## src/rtl/l2_vec_seq_if.sv

```systemverilog
// Sample-in / result-out handshake bundle for the L2-norm vector sequencer.
interface l2_vec_seq_if #(
   parameter int unsigned DATA_W = 8,
   parameter int unsigned ACC_W  = 20,
   parameter int unsigned CNT_W  = 3
);
   logic [DATA_W-1:0] a;
   logic              valid_in;
   logic              ready_in;
   logic              flush;
   logic [ACC_W-1:0]  f;
   logic              valid_out;
   logic              ready_out;
   logic              overflow;
   logic [CNT_W-1:0]  count;

   modport master (
      output a, valid_in, flush, ready_out,
      input  ready_in, f, valid_out, overflow, count
   );

   modport slave (
      input  a, valid_in, flush, ready_out,
      output ready_in, f, valid_out, overflow, count
   );
endinterface

```

## src/rtl/l2_vec_seq.sv

```systemverilog
// Frames unsigned samples into VEC_LEN vectors and emits one saturated
// sum of squares per vector through a ready/valid result handshake.
module l2_vec_seq #(
   parameter int unsigned VEC_LEN = 4,
   parameter int unsigned DATA_W  = 8,
   parameter int unsigned ACC_W   = 20,
   parameter int unsigned CNT_W   = $clog2(VEC_LEN + 1)
) (
   input  logic         clk,
   input  logic         reset,
   l2_vec_seq_if.slave  bus
);
   localparam int unsigned SQ_W  = 2 * DATA_W;
   localparam int unsigned SUM_W = ((ACC_W > SQ_W) ? ACC_W : SQ_W) + 1;

   typedef enum logic [0:0] {ST_ACCUM = 1'b0, ST_DONE = 1'b1} state_t;

   state_t            r_state;
   logic [ACC_W-1:0]  r_acc;
   logic [ACC_W-1:0]  r_f;
   logic [CNT_W-1:0]  r_cnt;
   logic              r_ovf;
   logic              r_ready_in;
   logic              r_valid_out;

   logic [SQ_W-1:0]   w_sq;
   logic [SUM_W-1:0]  w_sum;
   logic              w_sat;
   logic [ACC_W-1:0]  w_acc_nxt;
   logic              w_last;

   // Saturating square-accumulate; any carry above ACC_W bits clamps to all ones
   assign w_sq      = SQ_W'(bus.a) * SQ_W'(bus.a);
   assign w_sum     = SUM_W'(r_acc) + SUM_W'(w_sq);
   assign w_sat     = |w_sum[SUM_W-1:ACC_W];
   assign w_acc_nxt = w_sat ? {ACC_W{1'b1}} : w_sum[ACC_W-1:0];
   assign w_last    = (r_cnt == CNT_W'(VEC_LEN - 1));

   always_ff @(posedge clk) begin
      if (reset) begin
         r_state     <= ST_ACCUM;
         r_acc       <= '0;
         r_f         <= '0;
         r_cnt       <= '0;
         r_ovf       <= 1'b0;
         r_ready_in  <= 1'b1;
         r_valid_out <= 1'b0;
      end else if (bus.flush) begin
         // Flush wins over a same-cycle accept or result handshake; f is kept
         r_state     <= ST_ACCUM;
         r_acc       <= '0;
         r_cnt       <= '0;
         r_ovf       <= 1'b0;
         r_ready_in  <= 1'b1;
         r_valid_out <= 1'b0;
      end else if (r_state == ST_ACCUM) begin
         if (bus.valid_in) begin
            r_acc <= w_acc_nxt;
            r_ovf <= r_ovf | w_sat;
            r_cnt <= r_cnt + CNT_W'(1);
            if (w_last) begin
               r_f         <= w_acc_nxt;
               r_state     <= ST_DONE;
               r_ready_in  <= 1'b0;
               r_valid_out <= 1'b1;
            end
         end
      end else begin
         if (bus.ready_out) begin
            r_state     <= ST_ACCUM;
            r_acc       <= '0;
            r_cnt       <= '0;
            r_ovf       <= 1'b0;
            r_ready_in  <= 1'b1;
            r_valid_out <= 1'b0;
         end
      end
   end

   assign bus.ready_in  = r_ready_in;
   assign bus.valid_out = r_valid_out;
   assign bus.f         = r_f;
   assign bus.overflow  = r_ovf;
   assign bus.count     = r_cnt;
endmodule

```

## src/flat_wrapper.sv

```systemverilog
// flat-port wrapper written by rule: the top's interface ports become plain ports
module l2_vec_seq_flat 
#(
   parameter int unsigned VEC_LEN = 4,
   parameter int unsigned DATA_W  = 8,
   parameter int unsigned ACC_W   = 20,
   parameter int unsigned CNT_W   = $clog2(VEC_LEN + 1)
)
  (clk, reset, bus_a, bus_valid_in, bus_flush, bus_ready_out, bus_ready_in, bus_f, bus_valid_out, bus_overflow, bus_count);
  l2_vec_seq_if #(.DATA_W(DATA_W), .ACC_W(ACC_W), .CNT_W(CNT_W)) bus_i ();
  input  logic clk;
  input  logic reset;
  input wire logic [$bits(bus_i.a)-1:0] bus_a;
  input wire logic [$bits(bus_i.valid_in)-1:0] bus_valid_in;
  input wire logic [$bits(bus_i.flush)-1:0] bus_flush;
  input wire logic [$bits(bus_i.ready_out)-1:0] bus_ready_out;
  output wire logic [$bits(bus_i.ready_in)-1:0] bus_ready_in;
  output wire logic [$bits(bus_i.f)-1:0] bus_f;
  output wire logic [$bits(bus_i.valid_out)-1:0] bus_valid_out;
  output wire logic [$bits(bus_i.overflow)-1:0] bus_overflow;
  output wire logic [$bits(bus_i.count)-1:0] bus_count;
  assign bus_i.a = bus_a;
  assign bus_i.valid_in = bus_valid_in;
  assign bus_i.flush = bus_flush;
  assign bus_i.ready_out = bus_ready_out;
  assign bus_ready_in = bus_i.ready_in;
  assign bus_f = bus_i.f;
  assign bus_valid_out = bus_i.valid_out;
  assign bus_overflow = bus_i.overflow;
  assign bus_count = bus_i.count;
  l2_vec_seq #(.VEC_LEN(VEC_LEN), .DATA_W(DATA_W), .ACC_W(ACC_W), .CNT_W(CNT_W)) u_core (.clk(clk), .reset(reset), .bus(bus_i));
endmodule
```

## config.mk

```make
export PLATFORM = ihp-sg13g2
export DESIGN_NAME = l2_vec_seq_flat
export DESIGN_NICKNAME = d
export VERILOG_FILES = /design/src/rtl/l2_vec_seq_if.sv /design/src/rtl/l2_vec_seq.sv /design/src/flat_wrapper.sv
export SDC_FILE = /design/constraint.sdc
export NUM_CORES = 1
export LEC_CHECK = 0
export ABC_AREA = 1
export BUFFER_PORTS_ARGS = -buffer_cell sg13g2_buf_2
export CAP_MARGIN = 20
export CELL_PAD_IN_SITES_DETAIL_PLACEMENT = 1
export CELL_PAD_IN_SITES_GLOBAL_PLACEMENT = 1
export CORE_ASPECT_RATIO = 0.5
export CORE_MARGIN = 18
export CORE_UTILIZATION = 47
export DETAILED_ROUTE_END_ITERATION = 10
export PLACE_DENSITY = 0.84
export SLEW_MARGIN = 20
export SYNTH_ARGS = -nofsm -noshare
export SYNTH_HDL_FRONTEND = slang
export SYNTH_SLANG_ARGS = --single-unit
```

## constraint.sdc

```tcl
create_clock -name clk -period 4.8 [get_ports clk]
set_clock_uncertainty 0.2 [all_clocks]
set_input_delay 1.2 -clock clk [delete_from_list [all_inputs] [get_ports clk]]
set_output_delay 1.2 -clock clk [all_outputs]
set_load 0.1 [all_outputs]
```

Word-level counts from Yosys, hierarchy flattened
Cells that the tools add are included.
W data, S select, Z words.

word-level totals
  bits in registers = 47
  bits in latches = 0
  RAM bits = 0
  memory bits (read-only) = 0
  output and inout bits = 26
  memories kept = 0

cells by class
  add/subtract/negate cells = 2
  multiply operators = 1
  divide/modulo/power cells = 0
  order comparisons = 0
  eq/ne operators = 2
  shift operators = 0
  multiplexer cells = 21
  bitwise operators = 3
  reductions and logical operators = 6

operators with widths
  kind                   count
  $mux W20               4
  $add A20 B16 Y21       1
  $mul A8 B8 Y16         1
  $mux W1                14
  $mux W3                3
  $reduce_and A4 Y1      1
  $reduce_bool A2 Y1     2
  $add A3 B1 Y3 const B  1
  $eq A3 B2 Y1 const B   1
  $reduce_and A3 Y1      1
  $ne A2 B2 Y1 const B   1
  $not A1 Y1             2
  $reduce_and A2 Y1      1
  $reduce_or A2 Y1       1
  $or A1 B1 Y1           1

Longest topological paths before layout
  word-level depth = 5
  gate-level depth with buffers = 36

Worst setup path after synthesis
Ideal clock, no wire load.

  kind = in2reg
  start = in bus_a[2]
  end = reg u_core.r_acc[15]
  arrival = 3.518 ns
  data required time = 4.473 ns
  setup slack = 0.955 ns
  stages on the path = 27
  cell sequence = buf_4 -> nand2_1 -> xnor2_1 -> xnor2_1 -> xnor2_1 -> xnor2_1 -> xnor2_1 -> a21oi_1 -> xnor2_1 -> xor2_1 -> xor2_1 -> nand3_1 -> nand3_1 -> nand3_1 -> nand2_2 -> nand2_2 -> nand2_2 -> nand2_2 -> nand2_2 -> nand2_2 -> nand2_2 -> nand2_2 -> buf_8 -> buf_16 -> nand2_2 -> nand2_2 -> a21oi_2

between the ends
  longest elaborated chain between the ends = 5

RTL lines
  what                  line                RTL
  start, declared       flat_wrapper.sv:13  input wire logic [$bits(bus_i.a)-1:0] bus_a;
  $mul A8 B8 Y16        l2_vec_seq.sv:33    assign w_sq = SQ_W'(bus.a) * SQ_W'(bus.a);
  $add A20 B16 Y21      l2_vec_seq.sv:34    assign w_sum = SUM_W'(r_acc) + SUM_W'(w_sq);
  $mux W20              l2_vec_seq.sv:36    assign w_acc_nxt = w_sat ? {ACC_W{1'b1}} : w_sum[ACC_W-1:0];
  $mux W20              l2_vec_seq.sv:57    if (bus.valid_in) begin
  $mux W20              l2_vec_seq.sv:56    end else if (r_state == ST_ACCUM) begin
  end signal, assigned  l2_vec_seq.sv:58    r_acc <= w_acc_nxt;
  end, declared         l2_vec_seq.sv:19    logic [ACC_W-1:0] r_acc;

No other way between the ends. The select of a mux whose other input is x is not followed.
A chain may end at the register's enable or synchronous reset.

Worst setup path in the final report
  start = in bus_a[0]
  end = reg u_core.r_acc[0]

Same word-level chain as after synthesis.

==> impl_metrics.yaml <==
clock_network:
  path_clk_slew_ns: 0.03
  cts_buffers: 9
  htree_levels: 3
  insertion_delay_ns: 0.17
  cts_root_buffer: "buf_8"
  cts_tree: "done"
  cts_hold_buf: 0
  cts_sinks: 47
  clock_path_buffers: 2
drt:
  drc_errors: 0
  finalWirelength_um: 15100
  viasPerCell: 5.35
  routedWlPerCell_um: 20.6
  num_vias: 3917
  dr.pass1.iters: 4
  drt.antenna.violating_nets: 0
  drtIter0Drc: 154
grt:
  grt_pass1_vias: 4211
  grt_max_degree: 9
  grt_remaining_overflow: 0
  grtUsageTotal_pct: 7.49
  grt_pass1_wl_um: 25000
  antenna_found_initial: 0
floorplan:
  num_rows: 23
  fp.dieH_um: 127
  core_area_um2: 15900
  die_area_um2: 27900
  io_pins: 39
  initial_core_util_pct: 49.6
  nWellTaps: 0
  die_w_um: 219
worst_setup_path:
  critPathMaxStageDelay_ns: 0.23
  required_ns: 4.64
  crit_fanout: 8
  crit_family: "simple AND/OR/NAND/NOR gates"
  crit_top_cell: "nand2_2"
  endpoint_kind: "flip-flop"
  cpMaxStageDelayCell: "xor2_1"
  critPathLaunchType: "primary input"
  arrival_ns: 4.28
  reg2reg_slack_ns: 1.64
  path_class: "in -> reg"
  path_buf_inv: 4
yosys:
  synth_xor_area_share_pct: 14.0
  yosysMostFrequentCell: "nand2_1"
  synth_area_um2: 7860
  synth_top_area_cell: "dfrbpq_1"
  synth_comb_area_leader: "simple AND/OR/NAND/NOR gates"
  yosysWarnings: 1
  synth_top_area_share_pct: 29.3
  ys_seq_elements: 47
  avgSynthCellArea_um2: 12.3
  ys_dominant_reg_cell: "dfrbpq_1"
  netlist_top_cells_count: "113 x nand2_1, 78 x nor2_1, 75 x inv_1"
  seq_area_frac_synth_pct: 29.3
  yosys-mux-area-fraction_pct: 0
  synth_cells: 639
  synth_area_leaders: "dfrbpq_1 29%, nand2_1 10%, xnor2_1 9.4%"
  synth-simple-area-share_pct: 31.9
  synth.distinct_cells: 29
  synth-compound-area-share_pct: 14.0
sta:
  timing.fmax_ghz: 0.225
  setup_viol: 0
  period_share_pct: 92.5
  holdWs_ns: 0.105
  final_max_slew_viol_count: 0
  worst_slew_pin_slew_ns: 0.483
  hold_viol: 0
  drv_fanout: 0
  relSlewSlack_pct: 80.7
  fin_crit_ns: 4.44
job:
  max_cap_viol_count: 0
placed_design:
  dp_cells: 720
  gp_congestion: 0.475
  io_buffers: 38
  dpl_cell_area_um2: 8280
  dp_hpwl_um: 12700
finish:
  syn2layout_area_growth_pct: 8.40
  drive_above_1_share_pct: 15.7
  final_cell_area_um2: 8520
  n_antenna_cell: 0
  instances_no_fill: 732
  nets: 746
worst_hold_path:
  hp-class: "reg -> reg"
pwr:
  p_leak_nw: 412
  p_per_area_nw_per_um2: 172
  peakVddDrop_uv: 5020
outcome:
  status: "finished, final reports clean"
-- tightest hold or removal path, stage by stage (launching register included) --
cell and delay (ns):
dfrbpq_1 0.17, inv_1 0.03, o21ai_1 0.06
-- power breakdown --
group	total [mW]	switching [mW]	internal, mW
combinational	0.654	0.384	0.270
clock	0.239	0.0999	0.138
sequential	0.571	0.0128	0.559
-- logic make-up (layout without fill, tap and decap cells) --
logic type                after synthesis  in the layout
xor gates and xnor gates               76             76
other                                   1             47
DFF                                    47             47
and+or+nand+nor                       304            304
AOI/OAI and AO/OA                     110            110
buffers and inverters                 101            148
-- worst paths after layout --
path                         endpoint  depth (start not counted)                start
setup reg to reg      u_core.r_acc[0]                         28      u_core.r_acc[3]
setup / recovery      u_core.r_acc[0]                         31             bus_a[0]
hold / removal    u_core.bus.ready_in                          2  u_core.bus.ready_in
hold reg to reg   u_core.bus.ready_in                          2  u_core.bus.ready_in
-- final cells by class --
cell class	instances	area [um2]
fill	1223	7340
inverter	79	448
sequential	47	2300
clock buffer	9	212
tie	47	341
timing repair buffer	59	501
multi-input combinational	490	4710
clock inverter	1	5.44
-- sequential cells by signal (all words and copies together) (netlist names) --
register              cells
u_core.r_acc             20
u_core.bus.f             20
u_core.bus.valid_out      1
u_core.bus.count          3
u_core.bus.ready_in       1
u_core.r_state            1
u_core.bus.overflow       1
-- metrics by stage --
step	setup TNS [ns]	power (mW)	utilization (%)	worst slack [ns]
2_1_floorplan	0	1.12	-	0.955
3_3_place_gp	0	1.20	52.2	0.253
3_5_place_dp	0	1.22	52.2	0.0387
4_1_cts	0	1.47	53.6	0.210
5_1_grt	-0.0281	1.57	53.7	-0.0147
6_report	0	1.46	53.7	0.361
-- placed cells by master (no fill, tap or decap), drive strengths merged --
| cell type | instances |
|---|---|
| or2 | 1 |
| o21ai | 50 |
| nor2b | 19 |
| tiehi | 47 |
| buf | 68 |
| nand2 | 155 |
| a21o | 4 |
| nand3b | 1 |
| xor2 | 25 |
| a21oi | 51 |
| nand3 | 23 |
| nor2 | 81 |
| nor3 | 3 |
| nand2b | 15 |
| xnor2 | 51 |
| dfrbpq | 47 |
| inv | 80 |
| and2 | 6 |
| a22oi | 5 |
-- metal layers --
metal | global-route usage, % | vias up | wire length, um
Metal1 | - | 2158 | -
Metal2 | 18.9 | 1738 | 8370
Metal3 | 12.0 | 21 | 6600
Metal4 | 0 | 0 | 81
Metal5 | 0 | - | 0
-- what timing repair did --
item / in CTS / in global routing
setup buffers: 0 / 2
hold endpoints to repair: 0 / 0
endpoints found under the setup margin: 0 / 26
resized for setup: 0 / 2
No activity file was read; power rests on OpenSTA's default activity.
